==> src/rtl/bitband_pkg.sv <==
// Shared definitions for the Bitband effect chain: sample limits, unity gain
// and the sequential-multiplier state encoding.
package bitband_pkg;

    typedef enum logic [1:0] {
        StIdle,
        StMult,
        StSat
    } state_e;

    function automatic int sample_max(input int unsigned width);
        return (1 << (width - 1)) - 1;
    endfunction

    function automatic int sample_min(input int unsigned width);
        return -(1 << (width - 1));
    endfunction

    function automatic int unsigned unity_gain(input int unsigned frac);
        return 1 << frac;
    endfunction

endpackage

==> src/rtl/sat_clip.sv <==
// Combinational clamp of a wide signed value into a SIGWIDTH-bit signed sample.
module sat_clip
    import bitband_pkg::*;
#(
    parameter int unsigned IN_WIDTH = 17,
    parameter int unsigned SIGWIDTH = 8
) (
    input  logic signed [IN_WIDTH-1:0] val_i,
    output logic        [SIGWIDTH-1:0] val_o
);

    localparam logic signed [IN_WIDTH-1:0] MaxW = IN_WIDTH'(sample_max(SIGWIDTH));
    localparam logic signed [IN_WIDTH-1:0] MinW = IN_WIDTH'(sample_min(SIGWIDTH));

    always_comb begin
        if (val_i > MaxW) begin
            val_o = MaxW[SIGWIDTH-1:0];
        end else if (val_i < MinW) begin
            val_o = MinW[SIGWIDTH-1:0];
        end else begin
            val_o = val_i[SIGWIDTH-1:0];
        end
    end

endmodule

==> src/rtl/drive_gain.sv <==
// Drive stage: ramped fixed-point gain via a shift-add multiplier, then
// floor-shift and saturate to the sample width.
module drive_gain
    import bitband_pkg::*;
#(
    parameter int unsigned SIGWIDTH  = 8,
    parameter int unsigned GAINWIDTH = 8,
    parameter int unsigned GAINFRAC  = 4,
    parameter int unsigned RAMPSTEP  = 1
) (
    input  logic                 clk_i,
    input  logic                 rst_i,
    input  logic                 sample_clk_i,
    input  logic                 mode_i,
    input  logic [GAINWIDTH-1:0] gain_target_i,
    input  logic [SIGWIDTH-1:0]  sample_in_i,
    output logic [SIGWIDTH-1:0]  sample_out_o,
    output logic                 sample_valid_o,
    output logic                 busy_o,
    output logic                 overrun_o
);

    localparam int unsigned AccW = SIGWIDTH + GAINWIDTH + 1;
    localparam int unsigned CntW = $clog2(GAINWIDTH + 1);
    localparam logic [GAINWIDTH-1:0] Unity = GAINWIDTH'(unity_gain(GAINFRAC));
    localparam logic [GAINWIDTH-1:0] Step  = GAINWIDTH'(RAMPSTEP);

    state_e                 state_q, state_d;
    logic [CntW-1:0]        cnt_q, cnt_d;
    logic signed [AccW-1:0] acc_q, acc_d;
    logic signed [AccW-1:0] mcand_q, mcand_d;
    logic [GAINWIDTH-1:0]   mult_q, mult_d;
    logic [GAINWIDTH-1:0]   gain_q, gain_d;
    logic [SIGWIDTH-1:0]    out_q, out_d;
    logic                   valid_q, valid_d;
    logic                   overrun_q, overrun_d;

    logic [GAINWIDTH-1:0]   gain_diff, gain_step, gain_ramp;
    logic signed [AccW-1:0] acc_shifted;
    logic [SIGWIDTH-1:0]    clipped;

    // Move toward the target by at most Step, never past it.
    always_comb begin
        if (gain_target_i > gain_q) begin
            gain_diff = gain_target_i - gain_q;
            gain_step = (gain_diff < Step) ? gain_diff : Step;
            gain_ramp = gain_q + gain_step;
        end else begin
            gain_diff = gain_q - gain_target_i;
            gain_step = (gain_diff < Step) ? gain_diff : Step;
            gain_ramp = gain_q - gain_step;
        end
    end

    assign acc_shifted = acc_q >>> GAINFRAC;

    sat_clip #(
        .IN_WIDTH(AccW),
        .SIGWIDTH(SIGWIDTH)
    ) u_sat_clip (
        .val_i(acc_shifted),
        .val_o(clipped)
    );

    always_comb begin
        state_d   = state_q;
        cnt_d     = cnt_q;
        acc_d     = acc_q;
        mcand_d   = mcand_q;
        mult_d    = mult_q;
        gain_d    = gain_q;
        out_d     = out_q;
        valid_d   = 1'b0;
        overrun_d = overrun_q | (sample_clk_i && (state_q != StIdle));

        unique case (state_q)
            StIdle: begin
                if (sample_clk_i) begin
                    state_d = StMult;
                    cnt_d   = '0;
                    acc_d   = '0;
                    mcand_d = {{(AccW - SIGWIDTH){sample_in_i[SIGWIDTH-1]}}, sample_in_i};
                    // Bypass multiplies by unity so latency matches the gain path.
                    if (mode_i) begin
                        gain_d = gain_ramp;
                        mult_d = gain_ramp;
                    end else begin
                        mult_d = Unity;
                    end
                end
            end
            StMult: begin
                // One trailing cycle after the last bit keeps latency at GAINWIDTH+2.
                if (cnt_q == CntW'(GAINWIDTH)) begin
                    state_d = StSat;
                end else begin
                    if (mult_q[0]) begin
                        acc_d = acc_q + mcand_q;
                    end
                    mcand_d = mcand_q <<< 1;
                    mult_d  = mult_q >> 1;
                    cnt_d   = cnt_q + CntW'(1);
                end
            end
            StSat: begin
                out_d   = clipped;
                valid_d = 1'b1;
                state_d = StIdle;
            end
            default: state_d = StIdle;
        endcase
    end

    always_ff @(posedge clk_i) begin
        if (rst_i) begin
            state_q   <= StIdle;
            cnt_q     <= '0;
            acc_q     <= '0;
            mcand_q   <= '0;
            mult_q    <= '0;
            gain_q    <= Unity;
            out_q     <= '0;
            valid_q   <= 1'b0;
            overrun_q <= 1'b0;
        end else begin
            state_q   <= state_d;
            cnt_q     <= cnt_d;
            acc_q     <= acc_d;
            mcand_q   <= mcand_d;
            mult_q    <= mult_d;
            gain_q    <= gain_d;
            out_q     <= out_d;
            valid_q   <= valid_d;
            overrun_q <= overrun_d;
        end
    end

    assign sample_out_o   = out_q;
    assign sample_valid_o = valid_q;
    assign busy_o         = (state_q != StIdle);
    assign overrun_o      = overrun_q;

endmodule

==> config.mk <==
export PLATFORM = asap7
export DESIGN_NAME = drive_gain
export DESIGN_NICKNAME = d
export VERILOG_FILES = /design/src/rtl/bitband_pkg.sv /design/src/rtl/sat_clip.sv /design/src/rtl/drive_gain.sv
export SDC_FILE = /design/constraint.sdc
export NUM_CORES = 1
export LEC_CHECK = 0
export BUFFER_PORTS_ARGS = -buffer_cell BUFx2_ASAP7_75t_R
export CAP_MARGIN = 20
export CORE_ASPECT_RATIO = 2
export CORE_UTILIZATION = 40
export CORNER = TC
export DETAILED_ROUTE_END_ITERATION = 8
export GPL_TIMING_DRIVEN = 1
export HOLD_SLACK_MARGIN = 12.0
export PLACE_DENSITY = 0.67
export SLEW_MARGIN = 15
export SYNTH_ARGS = -nofsm -noshare
export SYNTH_HDL_FRONTEND = slang
export SYNTH_HIERARCHICAL = 1
export SYNTH_MINIMUM_KEEP_SIZE = 0
export SYNTH_SLANG_ARGS = --single-unit
==> constraint.sdc <==
# times in ps, capacitances in fF
create_clock -name clk_i -period 1390 [get_ports clk_i]
set_clock_uncertainty 15 [all_clocks]
set_input_delay 208.5 -clock clk_i [delete_from_list [all_inputs] [get_ports clk_i]]
set_output_delay 208.5 -clock clk_i [all_outputs]
set_load 1 [all_outputs]
==> flow_summary.json, run 1 <==
{
  "combPwrFrac_pct": 20.6,
  "clk_latency_ps": 63,
  "layout.nets": 528,
  "cp-end-kind": "flip-flop",
  "vias": 4274,
  "postSynthCellCount": 491,
  "cts_tree": "built",
  "synthTopCellsByArea": "DFFHQNx1, OA211x2, AO21x1",
  "drive_gt1_share_pct": 38.5,
  "tightest_slew_ps": 233,
  "power.switching_uw": 39.9,
  "post-route-period-util_pct": 45.9,
  "ys_types": 45,
  "diodes": 0,
  "status": "complete, no violations",
  "io_pins": 31,
  "start_util_pct": 40.5,
  "rows": 66,
  "rsz0062_at_grt": "false",
  "tns_ps": 0,
  "core_sq_um": 159,
  "fin_crit_ps": 637,
  "die_area_sq_um": 219,
  "globalRouteOverflowTotal": 0,
  "final-setup-viol-count": 0,
  "internal-power_uw": 99.6,
  "utilization_pct": 44.0,
  "ctsHoldBuffers": 0,
  "start_kind": "flip-flop",
  "whs_path_depth": 1,
  "finalMaxSlewViolations": 0,
  "track_usage_pct": 6.42,
  "syn_nets": 517,
  "wl_um": 1110,
  "grt_pass1_wl_um": 1860,
  "synth_top_flop_cell": "DFFHQNx1",
  "dp_hpwl_um": 784,
  "synth_async_sr_flop_share_pct": 0,
  "cts_setup_buffers": 0,
  "crit_required_ps": 1425,
  "synth-seq-cells": 66,
  "timing.fmax_ghz": 1.57,
  "powerDensity_mw_per_mm2": 2000,
  "grt_pass1_vias": 4167,
  "clkTransAtPathRegs_ps": 22,
  "dieHeight_um": 19.9,
  "viasPerCell": 6.70,
  "die_w_um": 11.0,
  "hold_class": "reg -> reg",
  "seqPwrFrac_pct": 46.4,
  "ant_nets": 0,
  "syn_area_sq_um": 64.3,
  "grt_max_degree": 39,
  "cts-resized-gates": 0,
  "cap_viol_max_count": 0,
  "hold_ws_ps": 46.4,
  "cp_max_fo": 6,
  "cts_made_buffers": 9,
  "port_buffers": 30,
  "first_pass_iters": 4,
  "slew_headroom_pct": 27.3,
  "syn_area_per_cell_sq_um": 0.131,
  "yosysTopAreaCellShare_pct": 29.9,
  "syn_to_final_growth_pct": 8.73,
  "leakagePower_uw": 0.0613,
  "place.gp.congestion": 0.525,
  "numClockSinks": 66,
  "drt-wirelength-per-cell_um": 1.74,
  "yosys_warnings": 33,
  "drtIter0Drc": 165,
  "final-hold-violation-count": 0,
  "yosysTopAreaCell": "DFFHQNx1",
  "swShare_pct": 28.6,
  "crit_arrival_ps": 672,
  "cts_root_buf": "BUFx4",
  "drc": 0,
  "clkPwrFrac_pct": 33.0,
  "ir_drop_v": 0.000837,
  "cts_buffer_depth": 2,
  "worstSetupPathType": "reg -> reg",
  "seq_area_frac_synth_pct": 29.9,
  "reg2reg_depth": 19,
  "cts_max_level": 3
}
## final cells by class
class / count / area [sq um]
Clock buffer: 13 / 1.79
Clock inverter: 2 / 0.175
Timing Repair Buffer: 32 / 2.36
Inverter: 46 / 2.07
Sequential cell: 66 / 19.2
Fill cell: 835 / 88.8
Multi-Input combinational cell: 347 / 40.4
Tap cell: 132 / 3.85
## synth_stat cells, drive strengths merged, types with 11 or more instances
cell     n
XOR2    14
OR3     14
OA21    27
AOI211  17
OR4     20
AO21    37
AND2    22
OA211   29
OR2     15
AOI21   11
NOR2    19
INV     46
AND3    20
AO22    12
NAND2   24
DFFHQN  66
BUF     32
## power by group through the flow
stage          logic (uW)  registers, uW  clock network (uW)
4_1_cts              28.9           64.8                46.2
6_report             28.8           64.8                46.0
3_3_place_gp         28.6           67.1                   0
2_1_floorplan        27.9           65.4                   0
3_5_place_dp         28.8           67.1                   0
5_1_grt              30.2           65.1                48.1
## cell usage in the layout, fill, tap and decap left out, types with 4 or more instances in the layout
master	netlist	routed
AND2x2	22	22
AND3x1	19	19
AND4x1	5	5
AO21x1	37	37
AO22x1	5	5
AO22x2	7	7
AOI211x1	17	17
AOI21x1	11	11
BUFx2	28	30
BUFx4	0	9
DFFHQNx1	66	66
FAx1	6	6
INVx1	45	45
MAJx2	8	8
NAND2x1	23	23
NOR2x1	19	19
OA211x2	29	29
OA21x2	27	27
OA22x2	4	4
OA31x2	5	5
OAI21x1	4	4
OAI22x1	4	4
OR2x2	15	15
OR3x1	14	14
OR4x1	19	19
XNOR2x2	8	8
XOR2x1	4	4
XOR2x2	10	10
## routing by layer
layer,up-vias,global-route usage [%],wire (um)
M6,0,0,0
M4,26,1.48,59
M1,1767,-,-
M5,0,1.93,24
M3,140,13.5,573
M7,-,0,0
M2,2341,14.1,451
## metrics by stage
step           setup WS [ps]  power [uW]  cells  area [sq um]
6_report                 753         140    638          69.9
5_1_grt                  735         143    638          69.9
4_1_cts                  754         140    638          69.9
3_5_place_dp             754        95.9    623          68.0
3_3_place_gp             755        95.7    623          68.0
2_1_floorplan            771        93.4    491          64.3
## cell families (layout without fill, tap and decap cells)
group / after synthesis / after routing / share of synthesized area (%)
AO/OA/AOI/OAI: 163 / 163 / 32.0
AND/OR/NAND/NOR: 148 / 148 / 21.8
buffers and inverters: 78 / 93 / 7.21
flip-flops: 66 / 66 / 29.9
XOR/XNOR: 22 / 22 / 5.58
adder cells (fa/ha/maj): 14 / 14 / 3.54
## critical path, cell delays in order, from the launching register on
cell	delay (ps)
DFFHQNx1	75
OA22x2	43
AO21x1	25
MAJx2	28
INVx1	12
FAx1	25
MAJx2	37
OA221x2	35
OA222x2	30
OA22x2	29
MAJx2	29
MAJx2	30
FAx1	28
FAx1	34
MAJx2	36
MAJx2	28
XOR2x2	28
OA21x2	25
NOR2x1	10
OA21x2	21
## sequential cells by signal, indices dropped and copies added, names as in the netlist
name,count
cnt_q,4
acc_q,17
sample_out_o,8
state_q,2
overrun_o,1
mult_q,8
mcand_q,17
gain_q,8
sample_valid_o,1
## worst paths after layout
check,start,to,slack [ps]
setup / recovery,mcand_q[1],acc_q[16],753
hold reg to reg,mult_q[3],mult_q[3],46
hold / removal,mult_q[3],mult_q[3],46
setup reg to reg,mcand_q[1],acc_q[16],753
Note: power is estimated with default switching activity, not from simulation.
==> inputs of run 2 (changes only) <==
ABC_AREA = 1   (was default)
PLACE_DENSITY = 0.69   (was 0.67)
clock period = 565 ps   (was 1390 ps; I/O delays follow)
==> run 2 against run 1 <==
Utilization rose by 0.41 points. Count of clock-buffer cells in the layout up 1. Combinational power grew to 3.0 times the previous value. Critical endpoint unchanged. Largest cell class unchanged.
==> flow_summary.json, run 2 <==
{
  "grt_pass1_vias": 4309,
  "die_area_sq_um": 224,
  "yosys_warnings": 33,
  "powerDensity_mw_per_mm2": 4700,
  "reg_top3": "acc_q x17, mcand_q x17",
  "syn_to_final_growth_pct": 9.65,
  "diodes": 0,
  "yosys-top-cells-count": "INVx1, DFFHQNx1, NOR2x1",
  "start_kind": "flip-flop",
  "final_cell_mix": "INVx1, DFFHQNx1, NOR2x1",
  "layout_commonest_cell": "INVx1",
  "leakagePower_uw": 0.0613,
  "swShare_pct": 30.6,
  "yosysTopAreaCell": "DFFHQNx1",
  "cap_viol_max_count": 0,
  "timing.rr.start": "acc_q[1]",
  "die_w_um": 11.1,
  "combPwrFrac_pct": 25.4,
  "wl_um": 1050,
  "first_pass_iters": 3,
  "clk_latency_ps": 61,
  "start_util_pct": 40.5,
  "reg2reg_depth": 19,
  "tns_ps": 0,
  "cts_root_buf": "BUFx4",
  "crit_required_ps": 601,
  "fin_crit_ps": 533,
  "multi_input_area_sq_um": 40.1,
  "viasPerCell": 5.96,
  "drive_gt1_share_pct": 25.6,
  "cts-resized-gates": 0,
  "crit_arrival_ps": 569,
  "seqPwrFrac_pct": 45.8,
  "status": "complete, no violations",
  "globalRouteOverflowTotal": 0,
  "timing.fmax_ghz": 1.88,
  "finalMaxSlewViolations": 0,
  "syn_nets": 594,
  "rsz0062_at_grt": "false",
  "dp_hpwl_um": 819,
  "ctsHoldBuffers": 0,
  "ir_drop_v": 0.00135,
  "final-setup-viol-count": 0,
  "dieHeight_um": 20.2,
  "cts_max_level": 3,
  "worstSetupPathType": "reg -> reg",
  "io_pins": 31,
  "track_usage_pct": 6.13,
  "cp_max_fo": 3,
  "ys_types": 38,
  "hold_ws_ps": 30.2,
  "synthTopCellsByArea": "DFFHQNx1, NOR2x1, INVx1",
  "syn_area_sq_um": 66.1,
  "clkPwrFrac_pct": 28.8,
  "tightest_slew_ps": 156,
  "r2r_setup_slack_ps": 32,
  "drtIter0Drc": 82,
  "seq_area_frac_synth_pct": 29.1,
  "critPathLaunch": "acc_q[1]",
  "cts_buffer_depth": 2,
  "synth_async_sr_flop_share_pct": 0,
  "place_worst_setup_slack_ps": 22.5,
  "grt_pass1_wl_um": 1840,
  "cts_made_buffers": 9,
  "drt-wirelength-per-cell_um": 1.44,
  "slew_headroom_pct": 51.2,
  "power.switching_uw": 104,
  "fill_cells": 869,
  "drc": 0,
  "numClockSinks": 66,
  "place.gp.congestion": 0.526,
  "cts_tree": "built",
  "cts_setup_buffers": 0,
  "worst_slack_ps": 31.7,
  "finalPower_uw": 341,
  "ant_nets": 0,
  "grt_max_degree": 23,
  "rows": 67,
  "layout.nets": 620,
  "seq_area_sq_um": 19.2,
  "vias": 4363,
  "endpoint": "acc_q[16]",
  "hold_class": "in -> reg",
  "yosysTopAreaCellShare_pct": 29.1,
  "synth_top_flop_cell": "DFFHQNx1",
  "post-route-period-util_pct": 94.4,
  "postSynthCellCount": 568,
  "utilization_pct": 44.5,
  "internal-power_uw": 237,
  "synth_most_common_cell": "INVx1",
  "cp-end-kind": "flip-flop",
  "timing.rr.end": "acc_q[16]",
  "port_buffers": 30,
  "clkTransAtPathRegs_ps": 21,
  "final-hold-violation-count": 0,
  "core_sq_um": 163,
  "syn_area_per_cell_sq_um": 0.116,
  "synth-seq-cells": 66
}
## run 2: changes by cell type in the layout (fill, tap and decap cells not counted), sizes merged, moves of 6 or more
cell    previous run  this run
INV               48       110
NOR2              19        54
NAND2             24        51
AOI21             11        37
OAI21              4        25
OR4               20         0
AOI211            17         0
AO21              37        52
OA21              27        16
OR2               15         4
OA211             29        20
OR3               14         6
BUF               45        51
MAJ                8         2
## run 2: cells by family after synthesis
logic type / after synthesis / synth area share (%)
AOI/OAI and AO/OA: 168 / 27.6
and+or+nand+nor: 167 / 23.8
buffers and inverters: 131 / 10.3
DFF: 66 / 29.1
xor gates and xnor gates: 28 / 6.94
adders and majority gates: 8 / 2.25
## run 2: power by group through the flow
stage	registers (uW)	logic [uW]	clock network, uW
after floorplan	159	79.8	0
after global placement	162	85.4	0
after detailed placement	162	85.9	0
after CTS	157	86.2	99.4
after global routing	157	91.3	103
final	156	86.5	98.2
## run 2: stage by stage
stage               std cells  cell area, sq um
floorplan                 568              66.1
global placement          715              70.7
detailed placement        715              70.7
CTS                       730              72.4
global route              732              72.5
finish                    732              72.5
## run 2: routing by layer
metal	vias to the layer above	wire, um	track usage [%]
M1	1855	-	-
M2	2380	454	14.0
M3	107	522	12.5
M4	21	53	1.75
M5	0	21	1.52
M6	0	0	0
M7	-	0	0
## run 2: layout make-up
type,count,share of cell area [%]
repair buffers,37,3.86
flip-flops and latches,66,26.5
well taps,134,5.39
multi-input cells,371,55.3
clock inverters,1,0.101
clock buffers,14,2.19
inverters,109,6.67
## run 2: worst max-delay path, cell delays in order, from the launching register on
cell and delay (ps):
DFFHQNx1 68, INVx1 18, AO21x1 23, AOI21x1 13, INVx1 16, FAx1 27, OR5x1 51, NAND2x1 19
AO21x1 30, AO21x1 25, OAI21x1 15, FAx1 30, FAx1 25, INVx1 23, MAJx2 27, MAJx2 22
XOR2x2 27, NOR2x1 11, AO21x1 16, AND2x2 20
## run 2: how the worst min path moves through the flow
stage                   start         end  slack [ps]  cells past startpoint
2_1_floorplan       mult_q[2]   mult_q[2]          44                      1
3_3_place_gp        mult_q[2]   mult_q[2]          47                      1
3_5_place_dp        mult_q[2]   mult_q[2]          47                      1
4_1_cts        sample_in_i[0]  mcand_q[0]          29                      2
5_1_grt        sample_in_i[0]  mcand_q[0]          26                      2
6_report       sample_in_i[0]  mcand_q[0]          30                      2
==> inputs of run 3 (changes only) <==
clock period = 450 ps   (was 565 ps; I/O delays follow)
==> run 3 against run 2 <==
The flow now finishes with violations (negative setup slack). Setup slack got worse by 86 ps. Count of clock-buffer cells in the layout grew 1. Routed wire length grew 7.0%. Sequential share of layout area decreased by 1.7 points. Die area did not move. Critical path type unchanged. Global-route usage grew 0.34 points. Critical path depth did not move. Non-clock buffer count up 42. Power grew 51%. Clock power increased by 100%. Utilization rose by 3.0 points.
==> flow_summary.json, run 3 (synthesis results as in run 2) <==
{
  "wl_um": 1130,
  "port_buffers": 30,
  "grt_pass1_wl_um": 1920,
  "track_usage_pct": 6.47,
  "leakagePower_uw": 0.0706,
  "routed-wl-m4_um": 64,
  "crit_required_ps": 487,
  "swShare_pct": 27.8,
  "grt_max_degree": 37,
  "cts-resized-gates": 0,
  "dp_hpwl_um": 882,
  "start_util_pct": 40.5,
  "place_worst_setup_slack_ps": -61.3,
  "layout_commonest_cell": "INVx1",
  "wl_m3_um": 574,
  "viasPerCell": 5.81,
  "cts_tree": "built",
  "path_buf_inv": 2,
  "tns_ps": -135,
  "status": "complete, but fails checks",
  "finalPower_uw": 514,
  "rows": 67,
  "vias": 4501,
  "final_area_sq_um": 77.5,
  "crit_arrival_ps": 542,
  "worstSetupPathType": "reg -> reg",
  "finalMaxSlewViolations": 0,
  "cts_buffer_depth": 2,
  "cts_root_buf": "BUFx4",
  "hold_class": "in -> reg",
  "clkTransAtPathRegs_ps": 24,
  "powerDensity_mw_per_mm2": 6630,
  "cts_max_level": 3,
  "path_delay_family": "adder cells",
  "syn_to_final_growth_pct": 17.1,
  "cp_max_fo": 3,
  "crit_path_top_delay_cell": "DFFHQNx1",
  "place_area_sq_um": 73.8,
  "first_pass_iters": 4,
  "internal-power_uw": 371,
  "post-route-period-util_pct": 112,
  "cap_viol_max_count": 0,
  "drtIter0Drc": 66,
  "slew_headroom_pct": 50.0,
  "worst_slack_ps": -54.7,
  "ir_drop_v": 0.00190,
  "core_sq_um": 163,
  "clkPwrFrac_pct": 39.0,
  "cp-end-kind": "flip-flop",
  "final-setup-viol-count": 3,
  "drt-wirelength-per-cell_um": 1.45,
  "rsz0062_at_grt": "true",
  "start_kind": "flip-flop",
  "diodes": 0,
  "place.gp.congestion": 0.537,
  "path_cells": "NOR2x1, AO21x1, AOI21x1, INVx1, FAx1, OR5x1, NAND2x1, AO21x1, AO21x1, OAI21x1, FAx1, FAx1, INVx1, MAJx2, MAJx2, XOR2x2, NOR2x1, AO21x1, AND2x2",
  "cpMostUsedCell": "AO21x1",
  "dieHeight_um": 20.2,
  "slowest_delay_ps": 58,
  "grt_pass1_vias": 4430,
  "io_pins": 31,
  "reg_top3": "acc_q x17, mcand_q x17",
  "timing.fmax_ghz": 1.98,
  "drive_gt1_share_pct": 30.6,
  "utilization_pct": 47.5,
  "violations": "negative setup slack",
  "numClockSinks": 66,
  "seqPwrFrac_pct": 37.7,
  "final_cell_mix": "INVx1, DFFHQNx1, NOR2x1",
  "ant_nets": 0,
  "power.switching_uw": 143,
  "drc": 0,
  "tightest_slew_ps": 160,
  "cts_made_buffers": 9,
  "fin_crit_ps": 505,
  "die_area_sq_um": 224,
  "fill_cells": 830,
  "drt-m2-wl_um": 457,
  "final-hold-violation-count": 0,
  "layout.nets": 662,
  "die_w_um": 11.1,
  "globalRouteOverflowTotal": 0,
  "combPwrFrac_pct": 23.4,
  "clk_latency_ps": 64
}
run 3: final timing paths:
path                   from   endpoint  slack, ps  cells past startpoint
hold reg to reg   mult_q[2]  mult_q[2]         48                      1
hold / removal       mode_i  gain_q[7]         21                      3
setup / recovery   acc_q[0]  acc_q[16]        -55                     19
setup reg to reg   acc_q[0]  acc_q[16]        -55                     19
run 3: stage by stage:
stage          hold slack (ps)  instances
6_report                  21.1        775
5_1_grt                   20.0        775
4_1_cts                   21.1        770
3_5_place_dp              47.3        751
3_3_place_gp              47.3        751
2_1_floorplan             43.7        568
run 3: area by class of cell:
type / instances / area, sq um / area share, %
multi-input combinational: 371 / 40.1 / 51.7
sequential: 66 / 19.2 / 24.8
timing repair buffer: 79 / 6.46 / 8.34
inverter: 109 / 4.84 / 6.25
tap: 134 / 3.91 / 5.04
clock buffer: 15 / 2.84 / 3.67
clock inverter: 1 / 0.102 / 0.132
run 3: worst reg2reg max path, stage by stage (launching register included):
cell	delay, ps
DFFHQNx1	58
NOR2x1	18
AO21x1	21
AOI21x1	14
INVx1	16
FAx1	27
OR5x1	47
NAND2x1	18
AO21x1	24
AO21x1	22
OAI21x1	15
FAx1	34
FAx1	25
INVx1	17
MAJx2	25
MAJx2	23
XOR2x2	27
NOR2x1	11
AO21x1	17
AND2x2	19
run 3: power by group through the flow:
| stage | clock network [uW] | registers [uW] | logic (uW) |
|---|---|---|---|
| global route | 205 | 194 | 126 |
| global placement | 0 | 201 | 118 |
| finish | 200 | 194 | 120 |
| floorplan | 0 | 200 | 100 |
| detailed placement | 0 | 201 | 119 |
| CTS | 201 | 194 | 120 |
run 3: timing repair:
item                       in CTS  in global routing
pin swaps                       2                 10
setup buffers                   2                  5
hold buffers                    1                  0
hold endpoints to repair        1                  0
setup endpoints to repair       3                  4
run 3: layer usage:
layer  share of wire [%]  global-route usage [%]
M2                    41                    14.3
M3                    51                    13.5
M4                   5.7                    1.26
M5                   2.6                    2.30
M6                     0                       0
M7                     0                       0
